## config.mk

```make
export PLATFORM = ihp-sg13g2
export DESIGN_NAME = instruction_fetch_unit
export DESIGN_NICKNAME = d
export VERILOG_FILES = /design/src/rtl/instruction_fetch_unit.sv
export SDC_FILE = /design/constraint.sdc
export NUM_CORES = 1
export LEC_CHECK = 0
export ABC_CLOCK_PERIOD_IN_PS = 1630
export BUFFER_PORTS_ARGS = -buffer_cell sg13g2_buf_2
export CAP_MARGIN = 20
export CORE_MARGIN = 18
export CORE_UTILIZATION = 40
export CTS_CLUSTER_SIZE = 4
export DETAILED_ROUTE_END_ITERATION = 10
export PLACE_DENSITY = 0.68
export SLEW_MARGIN = 20
export SYNTH_ARGS = -nofsm -noshare
export SYNTH_HDL_FRONTEND = slang
export SYNTH_SLANG_ARGS = --single-unit
```

## constraint.sdc

```tcl
create_clock -name clk -period 1.63 [get_ports clk]
set_clock_uncertainty 0.15 [all_clocks]
set_input_delay 0.163 -clock clk [delete_from_list [all_inputs] [get_ports clk]]
set_output_delay 0.163 -clock clk [all_outputs]
set_load 0.02 [all_outputs]
```

## src/rtl/instruction_fetch_unit.sv

```systemverilog
// Multi-cycle instruction fetch stage: owns the PC, reads instruction memory over
// req/ack and presents the latched word, its PC and a valid flag to decode.
module instruction_fetch_unit #(
   parameter logic [31:0] RESET_PC = 32'h0040_0000,
   parameter int unsigned MAX_WAIT = 15
) (
   input  logic        clk,
   input  logic        reset,
   output logic        imem_req_o,
   output logic [31:0] imem_addr_o,
   input  logic        imem_ack_i,
   input  logic [31:0] imem_rdata_i,
   input  logic        Stall_i,
   input  logic        Branch_Taken_i,
   input  logic [31:0] Branch_Target_i,
   output logic [31:0] Instruction_o,
   output logic [6:0]  Opcode_o,
   output logic [31:0] PC_o,
   output logic        Instr_Valid_o,
   output logic        Fetch_Fault_o,
   output logic [1:0]  dbg_state
);

   localparam int unsigned WAIT_W = $clog2(MAX_WAIT + 1);
   localparam logic [WAIT_W-1:0] WAIT_LAST = WAIT_W'(MAX_WAIT - 1);

   typedef enum logic [1:0] {
      BOOT  = 2'd0,
      FETCH = 2'd1,
      ISSUE = 2'd2,
      HALT  = 2'd3
   } state_t;

   state_t            state, state_nx;
   logic              boot_seen, boot_seen_nx;
   logic [31:0]       pc, pc_nx;
   logic [31:0]       instr, instr_nx;
   logic [WAIT_W-1:0] wait_cnt, wait_nx;
   logic              fault, fault_nx;

   // imem handshake: req stays high with a stable addr (= PC) until the cycle
   // ack is sampled; ack and rdata are only looked at while req is high.
   always_ff @(posedge clk or negedge reset) begin
      if (!reset) begin
         state     <= BOOT;
         boot_seen <= 1'b0;
         pc        <= RESET_PC;
         instr     <= 32'h0;
         wait_cnt  <= '0;
         fault     <= 1'b0;
      end else begin
         state     <= state_nx;
         boot_seen <= boot_seen_nx;
         pc        <= pc_nx;
         instr     <= instr_nx;
         wait_cnt  <= wait_nx;
         fault     <= fault_nx;
      end
   end

   always_comb begin
      state_nx     = state;
      boot_seen_nx = boot_seen;
      pc_nx        = pc;
      instr_nx     = instr;
      wait_nx      = wait_cnt;
      fault_nx     = fault;
      case (state)
         // The edge that ends reset recovery arms BOOT; the next one starts fetching.
         BOOT: begin
            if (boot_seen) begin
               state_nx = FETCH;
               wait_nx  = '0;
            end else begin
               boot_seen_nx = 1'b1;
            end
         end
         FETCH: begin
            if (imem_ack_i) begin
               instr_nx = imem_rdata_i;
               wait_nx  = '0;
               state_nx = ISSUE;
            end else if (wait_cnt == WAIT_LAST) begin
               fault_nx = 1'b1;
               state_nx = HALT;
            end else begin
               wait_nx = wait_cnt + WAIT_W'(1);
            end
         end
         ISSUE: begin
            if (!Stall_i) begin
               if (Branch_Taken_i && (Branch_Target_i[1:0] != 2'b00)) begin
                  fault_nx = 1'b1;
                  state_nx = HALT;
               end else begin
                  pc_nx    = Branch_Taken_i ? Branch_Target_i : pc + 32'd4;
                  wait_nx  = '0;
                  state_nx = FETCH;
               end
            end
         end
         HALT: begin
            state_nx = HALT;
         end
         default: begin
            state_nx = HALT;
         end
      endcase
   end

   // Outputs decode registered state only; no input reaches an output combinationally.
   assign imem_req_o    = (state == FETCH);
   assign imem_addr_o   = pc;
   assign PC_o          = pc;
   assign Instruction_o = instr;
   assign Instr_Valid_o = (state == ISSUE);
   assign Opcode_o      = Instr_Valid_o ? instr[6:0] : 7'b0;
   assign Fetch_Fault_o = fault;
   assign dbg_state     = state;

endmodule

```

Yosys cells after proc, flatten, opt, wreduce, memory -nomap -nowiden
Index checks and enable logic that the tools add are counted.

word-level totals
  output and inout bits = 108
  input port bits = 69
  logic and storage cells = 51
  register bits after elaboration = 72

cells by class
  reduce and logical (&&, ||, !) cells = 10
  muxes and demuxes = 19
  add/subtract/negate cells = 2
  eq/ne operators = 12
  bitwise operators = 2

operator list
  kind                   count
  $add 32x3->32 const B  1
  $mux 32                1
  $mux 4                 5
  $pmux 4 s3             1
  $mux 2                 5
  $reduce_and 5->1       2
  $ne 2x2->1 const B     4
  $pmux 2 s4             1
  $mux 7                 1
  $reduce_and 3->1       2
  $add 4x1->4 const B    1
  $eq 2x2->1 const B     2
  $eq 4x4->1 const B     1
  $mux 1                 4
  $ne 2x1->1 const B     2
  $reduce_bool 2->1      2
  $ne 3x1->1 const B     1
  $ne 3x3->1 const B     1
  $reduce_bool 3->1      1
  $eq 2x1->1 const B     1
  $logic_not 2->1        1
  $not 1->1              2
  $pmux 1 s2             1
  $reduce_and 2->1       1
  $logic_and 1x1->1      1

Logic depth before layout (Yosys ltp)
Gate-level depths: netlist of the first run.

  depth in word-level cells = 5
  mapped depth = 7
  mapped depth without buffers = 6

Least setup slack after synthesis of the first run
Ideal clock, no wire load.

  path type = reg2reg
  from = register pc[3] (netlist: PC_o[3])
  to = register pc[23] (netlist: PC_o[23])
  arrival time = 1.116 ns
  required time = 1.347 ns
  path slack = 0.232 ns
  stages on the path, launching flop included = 8
  path through = dfrbpq_1 -> nand4_1 -> buf_4 -> nor4_2 -> buf_2 -> nand4_1 -> o21ai_1 -> a221oi_1

on the way
  longest elaborated chain between the ends = 2

ends and longest elaborated chain
  what                    line  RTL
  from (decl)             36    logic [31:0] pc, pc_nx;
  from (signal assigned)  54    pc <= pc_nx;
  $add 32x3->32           96    pc_nx = Branch_Taken_i ? Branch_Target_i : pc + 32'd4;
  $mux 32                 96

No other way between the ends.
A chain may end at the register's enable or synchronous reset.

Worst setup path in the final report of the first run
  from = register state[0] (netlist: dbg_state[0])
  to = output port Opcode_o[1]

on the way
  longest elaborated chain between the ends = 2

ends and longest elaborated chain
  what                    line  RTL
  from (decl)             34    state_t state, state_nx;
  from (signal assigned)  52    state <= state_nx;
  $eq 2x2->1              116   assign Instr_Valid_o = (state == ISSUE);
  $mux 7                  117   assign Opcode_o = Instr_Valid_o ? instr[6:0] : 7'b0;
  to (decl)               17    output logic [6:0] Opcode_o,

No other way between the ends.

==> results of run 1 <==
## worst max-delay path: cells and delay by family (launching register included)
kind / cells / cell delay [ps]
buffers and inverters: 3 / 420
and+or+nand+nor: 2 / 290
DFF: 1 / 170
## path summary, 6_finish.rpt
kind / cells past startpoint / slack (ps) / end / from
min: 4 / 30 / PC_o[9] / Branch_Target_i[9]
min reg2reg: 1 / 140 / PC_o[0] / PC_o[0]
max reg2reg: 6 / 110 / PC_o[21] / PC_o[9]
max in group asynchronous: 4 / 600 / wait_cnt[1] / reset
max: 5 / 100 / Opcode_o[1] / dbg_state[0]
min in group asynchronous: 2 / 340 / PC_o[31] / reset
## power by group through the flow
stage                     Clock [uW]  Combinational, uW  Sequential, uW
after global routing            1360               1750            3430
after CTS                       1280               1640            3370
after floorplan                    0                543            3650
after detailed placement           0               1530            3390
after global placement             0               1530            3370
final                           1260               1640            3380
## what timing repair did
item | in CTS | in global routing
resized for setup | 0 | 2
setup buffers | 0 | 1
hold buffers | 65 | 0
endpoints found under the hold margin | 64 | 0
setup endpoints to repair | 0 | 12
## sequential cells by signal, summed over array words and instances, names as in the netlist
register,count
Instruction_o,32
PC_o,32
dbg_state,2
boot_seen,1
Fetch_Fault_o,1
wait_cnt,4
## cells by family (layout without fill, tap and decap cells)
group / Yosys count / after routing / share of synthesized area
XOR/XNOR: 3 / 3 / 0.00616
AND/OR/NAND/NOR: 155 / 155 / 0.207
AO/OA/AOI/OAI: 90 / 90 / 0.130
multiplexers: 33 / 33 / 0.0847
buffers and inverters: 68 / 334 / 0.0736
flip-flops: 72 / 72 / 0.499
## through the flow
stage / utilization / instances / hold WS, ps
2_1_floorplan: - / 421 / 110
3_3_place_gp: 0.508 / 596 / 123
3_5_place_dp: 0.508 / 596 / 135
4_1_cts: 0.596 / 686 / 10.2
5_1_grt: 0.597 / 687 / 18.4
6_report: 0.597 / 687 / 30.6
## synthesized netlist by cell type (all sizes together)
cell	instances
and2	13
o21ai	39
and3	6
nor3	10
or3	1
nand2	28
xor2	3
nor4	4
a21oi	18
a22oi	18
nor2b	7
nand4	16
nor2	27
and4	3
nand3b	3
a221oi	8
inv	15
mux2	33
a21o	7
or4	1
nand2b	9
dfrbpq	72
buf	53
or2	7
nand3	20
## per-layer routing
metal,track usage,routed length (um)
Metal3,0.144,8870
Metal4,0.00160,452
Metal5,0,3
Metal2,0.240,10500
## area by class of cell
class,count,area share
clock inverter,8,0.00428
timing repair buffer,294,0.305
inverter,15,0.00803
clock buffer,17,0.0385
multi-input combinational,281,0.297
sequential,72,0.347
==> results.toml, run 1 <==
[layout]
final_cell_mix = "181 x buf_2, 72 x dfrbpq_1, 65 x dlygate4sd3_1"
syn_to_final_growth_pct = 43.8
n_antenna_cell = 0
fillers = 876
fin_nets = 750
multi_input_area_sq_um = 3020
drive_above_1_share = 0.307
finalInstanceArea_sq_um = 10200
ff_latch_area_sq_um = 3530
layout_commonest_cell = "buf_2"

[die]
die_h_um = 169
io_pins = 177
rows = 34
start_util = 0.415
core_area_sq_um = 17000
fp.dieW_um = 169
tap_cells = 0
die-area_sq_um = 28600

[timing]
rsz0062_at_grt = "no"
drv_slew = 0
drv_fanout = 1
fin_ws_ps = 98.5
final.setup.tns_ps = 0
max_freq_mhz = 653
post-route-period-util = 0.940
fin_crit_ps = 1530
slew_headroom = 0.866
hold_violations = 0
tightestPinTransition_ps = 336
setup_viol = 0

[route]
wire_per_inst_um = 28.9
wirelength_um = 19900
drt-pass1-iter-count = 4
via_count = 4060
ant_nets = 0
dr.first_iter.drc_count = 234
drc = 0
viasPerCell = 5.91

[logic_synthesis]
synth_nets = 490
yosys.area.top_type = "dfrbpq_1"
synthTopCellsByArea = "dfrbpq_1 50%, mux2_1 8.5%, o21ai_1 5.0%, buf_1 4.4%, nand2_1 2.8%"
syn_avg_cell_area_sq_um = 16.8
ys_types = 33
synth-seq-cells = 72
ys_seq_area_frac = 0.499
synth_warnings = 1
synthesis.area_sq_um = 7070
synthCells = 421
synth_top_area_share = 0.499

[worst_setup_path]
start_kind = "flop"
cp_max_fo = 8
cpMostUsedCell = "buf_2"
end_kind = "output port"
cp_slowest_cell = "dfrbpq_1"
crit_required_ps = 1320
crit_arrival_ps = 1220
slowest_delay_ps = 170
critPathKind = "flop to output port"
crit_path_cell_trace = "nand2b_2, inv_1, buf_2, and2_1, buf_2"

[place]
dp_hpwl_um = 14700
portBuffers = 176
pre_cts_ws_ps = 92.9
gp_congestion = 0.562
dpl-instance-area_sq_um = 8650

[job]
drv_cap = 0

[outcome]
violations = "max-fanout violations"
run_status = "finished with violations"

[clock_tree]
clk_pin_slew_ps = 30
cts_buffers = 17
cts_sinks = 72
tritoncts = "built"
clock_path_buffers = 2
clock_latency_ps = 330
root_buffer = "buf_4"
htreeDepth = 4

[pwr]
p_clk_frac = 0.201
power_switching_uw = 1640
power_density_nw_per_um2 = 617
leakage_uw = 0.512
power_frac_comb = 0.261
vdd_drop_max_v = 0.00797
p_int_uw = 4640
p_seq_frac = 0.538
netSwitchingFraction = 0.261
power.total_uw = 6280

[min_path]
hp-class = "primary input to flop"

[global_route]
antenna_found_initial = 0
grt_pass1_vias = 4234
grt_max_degree = 17
grt_pass1_wl_um = 30300
track_usage = 0.0935
grt_overflow_total = 0
(Power assumes the default switching activity.)
==> run 2, diff against run 1 <==
REMOVE_ABC_BUFFERS = 1   (was default)
==> results.toml, run 2 (synthesis gave the netlist of run 1 again) <==
[global_route]
grt_max_degree = 17
grt_pass1_wl_um = 29700
grt_overflow_total = 0
grt_pass1_vias = 4146
track_usage = 0.0924
antenna_found_initial = 0

[clock_tree]
clk_pin_slew_ps = 30
root_buffer = "buf_4"
cts_buffers = 17
clock_latency_ps = 330
clock_path_buffers = 2
cts_sinks = 72
tritoncts = "built"
htreeDepth = 4

[die]
io_pins = 177
tap_cells = 0
rows = 34
fp.dieW_um = 169
start_util = 0.415
die_h_um = 169
die-area_sq_um = 28600
core_area_sq_um = 17000

[route]
drt-pass1-iter-count = 4
via_count = 4009
ant_nets = 0
dr.first_iter.drc_count = 325
wirelength_um = 19700
wire_per_inst_um = 28.3
drc = 0
viasPerCell = 5.78

[place]
dpl-instance-area_sq_um = 8650
dp.cells = 599
dp_hpwl_um = 14600
gp_congestion = 0.613
portBuffers = 176

[worst_setup_path]
critPathKind = "flop to flop"
reg2reg_from = "PC_o[5]"
start_kind = "flop"
cp_max_fo = 8
end_kind = "flop"
reg2reg_depth = 6
worstReg2RegEnd = "PC_o[25]"
crit_required_ps = 1680
rrSetupSlack_ps = 80
crit_arrival_ps = 1600

[pwr]
leakage_uw = 0.512
power_density_nw_per_um2 = 614
vdd_drop_max_v = 0.00926
power.total_uw = 6260

[layout]
fin_cells = 694
drive_above_1_share = 0.305
syn_to_final_growth_pct = 44.2
final_cell_mix = "185 x buf_2, 72 x dfrbpq_1, 66 x dlygate4sd3_1"
fin_nets = 757
finalInstanceArea_sq_um = 10200
final_core_util = 0.599
layout_commonest_cell = "buf_2"
fillers = 871
n_antenna_cell = 0

[timing]
setup_viol = 0
final.setup.tns_ps = 0
post-route-period-util = 0.951
slew_headroom = 0.863
tightestPinTransition_ps = 342
max_freq_mhz = 645
drv_fanout = 1
fin_crit_ps = 1550
hold_violations = 0
drv_slew = 0

[min_path]
hold_depth = 4
hp-class = "primary input to flop"
hp-start = "Branch_Target_i[0]"
hold_end = "dbg_state[1]"

[outcome]
run_status = "finished with violations"
violations = "max-fanout violations"

[job]
drv_cap = 0
[run 2: final cells by class]
class | count | area [sq um] | share of cell area
Clock inverter | 8 | 43.5 | 0.00427
Sequential cell | 72 | 3530 | 0.346
Timing Repair Buffer | 301 | 3130 | 0.307
Multi-Input combinational cell | 281 | 3020 | 0.297
Clock buffer | 17 | 392 | 0.0384
Inverter | 15 | 81.6 | 0.00801
[run 2: worst max path at each step]
stage	from	end	slack (ps)	depth (start not counted)
2_1_floorplan	dbg_state[0]	Instruction_o[0]	-270	3
3_3_place_gp	PC_o[16]	PC_o[27]	80	6
3_5_place_dp	PC_o[16]	PC_o[27]	40	6
4_1_cts	PC_o[16]	PC_o[27]	40	6
5_1_grt	PC_o[9]	PC_o[27]	-6	6
6_report	PC_o[5]	PC_o[25]	80	6
[run 2: repair_timing]
item,4_1_cts,5_1_grt
gates resized for setup,0,1
setup endpoints to repair,0,15
hold buffers,66,0
endpoints found under the hold margin,68,0
setup buffers,0,4
[run 2: power by group]
part	internal, uW	switching (uW)	total, uW
registers	3120	280	3400
clock network	753	485	1240
logic	766	861	1630
total	4640	1630	6260
[run 2: worst max-delay path, stage by stage, from the launching register on]
cell and delay (ps):
dfrbpq_1 210, nand4_1 250, buf_4 160, nor3_2 220, and4_1 280, a22oi_1 90
o21ai_1 50
[run 2: per-layer routing]
layer	vias to the layer above	wire, um	track usage
Metal3	113	9160	0.148
Metal2	1828	9880	0.227
Metal5	-	0	0
Metal1	2068	-	-
Metal4	0	633	0.00480
[run 2: metrics by stage]
step / setup slack [ps] / hold WS (ps)
after floorplan: -268 / 85.2
after global placement: 80.6 / 127
after detailed placement: 43.6 / 129
after CTS: 40.3 / 22.0
after global routing: -6.49 / 42.0
final: 79.8 / 26.1
==> run 3, diff against run 2 <==
CORE_UTILIZATION = 50   (was 40)
PLACE_DENSITY = 0.82   (was 0.68)
==> results.toml, run 3 (synthesis gave the netlist of run 1 again) <==
[layout]
fin_cells = 691
drive_above_1_share = 0.311
fillers = 580
multi_input_area_sq_um = 3030
final_cell_mix = "184 x buf_2, 72 x dfrbpq_1, 67 x dlygate4sd3_1"
layout_commonest_cell = "buf_2"
fin_nets = 754
n_antenna_cell = 0
ff_latch_area_sq_um = 3530
syn_to_final_growth_pct = 44.4

[die]
io_pins = 177
die_h_um = 155
fp.dieW_um = 155
rows = 31
die-area_sq_um = 24000
start_util = 0.509
core_area_sq_um = 13900
tap_cells = 0

[min_path]
hp-class = "primary input to flop"
hp-start = "Branch_Target_i[0]"
hold_depth = 4
hold_end = "dbg_state[1]"

[route]
ant_nets = 0
wl_metal2_um = 10900
metal4_length_um = 1400
drc = 0
dr.first_iter.drc_count = 343
wirelength_um = 21400
highest_layer = "Metal5"
wl_metal3_um = 9100
viasPerCell = 6.08
via_count = 4203
wire_per_inst_um = 30.9
drt-pass1-iter-count = 5

[place]
gp_congestion = 0.607
dp.cells = 597
dp_hpwl_um = 14900
portBuffers = 176

[timing]
final.setup.tns_ps = 0
tightestPinTransition_ps = 299
hold_violations = 0
drv_slew = 0
post-route-period-util = 0.952
fin_crit_ps = 1550
slew_headroom = 0.881
setup_viol = 0
drv_fanout = 1
max_freq_mhz = 644

[clock_tree]
cts_sinks = 72
clock_path_buffers = 2
clk_pin_slew_ps = 40
clock_latency_ps = 340
root_buffer = "buf_4"
cts_buffers = 17
tritoncts = "built"
htreeDepth = 4

[outcome]
run_status = "finished with violations"
violations = "max-fanout violations"

[worst_setup_path]
start_kind = "flop"
crit_required_ps = 1690
critPathKind = "flop to flop"
worstReg2RegEnd = "PC_o[25]"
reg2reg_depth = 8
crit_arrival_ps = 1620
reg2reg_from = "PC_o[12]"
end_kind = "flop"
rrSetupSlack_ps = 80
cp_max_fo = 7

[pwr]
vdd_drop_max_v = 0.0109
leakage_uw = 0.324
power_density_nw_per_um2 = 622

[global_route]
grt_overflow_total = 0
track_usage = 0.121
grt_pass1_wl_um = 31700
grt_pass1_vias = 4161
antenna_found_initial = 0
grt_max_degree = 17

[job]
drv_cap = 0
[run 3: critical path, cell delays in order (launching register included)]
cell and delay (ps):
dfrbpq_1 260, nand4_1 130, buf_2 120, buf_1 80
nor4_2 220, buf_8 150, nand3_1 150, nor2_1 100
o21ai_1 70
[run 3: layout make-up]
type,count,area share
Sequential cell,72,0.345
Timing Repair Buffer,298,0.307
Multi-Input combinational cell,281,0.297
Clock buffer,17,0.0384
Inverter,15,0.00817
Clock inverter,8,0.00427
[run 3: how the worst max path moves through the flow]
stage	from	to	slack, ps
6_report	PC_o[12]	PC_o[25]	80
5_1_grt	PC_o[12]	PC_o[25]	-9
4_1_cts	PC_o[12]	PC_o[26]	30
3_3_place_gp	PC_o[12]	PC_o[26]	110
3_5_place_dp	PC_o[12]	PC_o[26]	50
2_1_floorplan	dbg_state[0]	Instruction_o[0]	-270
[run 3: through the flow]
step	setup WS [ps]	power, uW	hold slack (ps)	utilization	area (sq um)
floorplan	-268	4140	85.2	-	6630
global placement	109	4870	125	0.623	8660
detailed placement	46.8	4940	129	0.623	8660
CTS	31.2	6290	19.2	0.733	10200
global route	-9.03	6610	51.9	0.735	10200
finish	77.5	6350	29.9	0.735	10200
[run 3: repair_timing]
item                       in CTS  in global routing
hold endpoints to repair       69                  0
gates resized for setup         0                  3
setup buffers                   0                  2
hold buffers                   67                  0
setup endpoints to repair       0                 16
[run 3: per-layer routing]
| layer | track usage | up-vias |
|---|---|---|
| Metal3 | 0.177 | 216 |
| Metal1 | - | 2053 |
| Metal5 | 0 | - |
| Metal4 | 0.00843 | 4 |
| Metal2 | 0.315 | 1930 |
[run 3: where the power goes]
group | switching (uW) | internal, uW
Combinational | 880 | 765
Clock | 510 | 754
Sequential | 319 | 3120
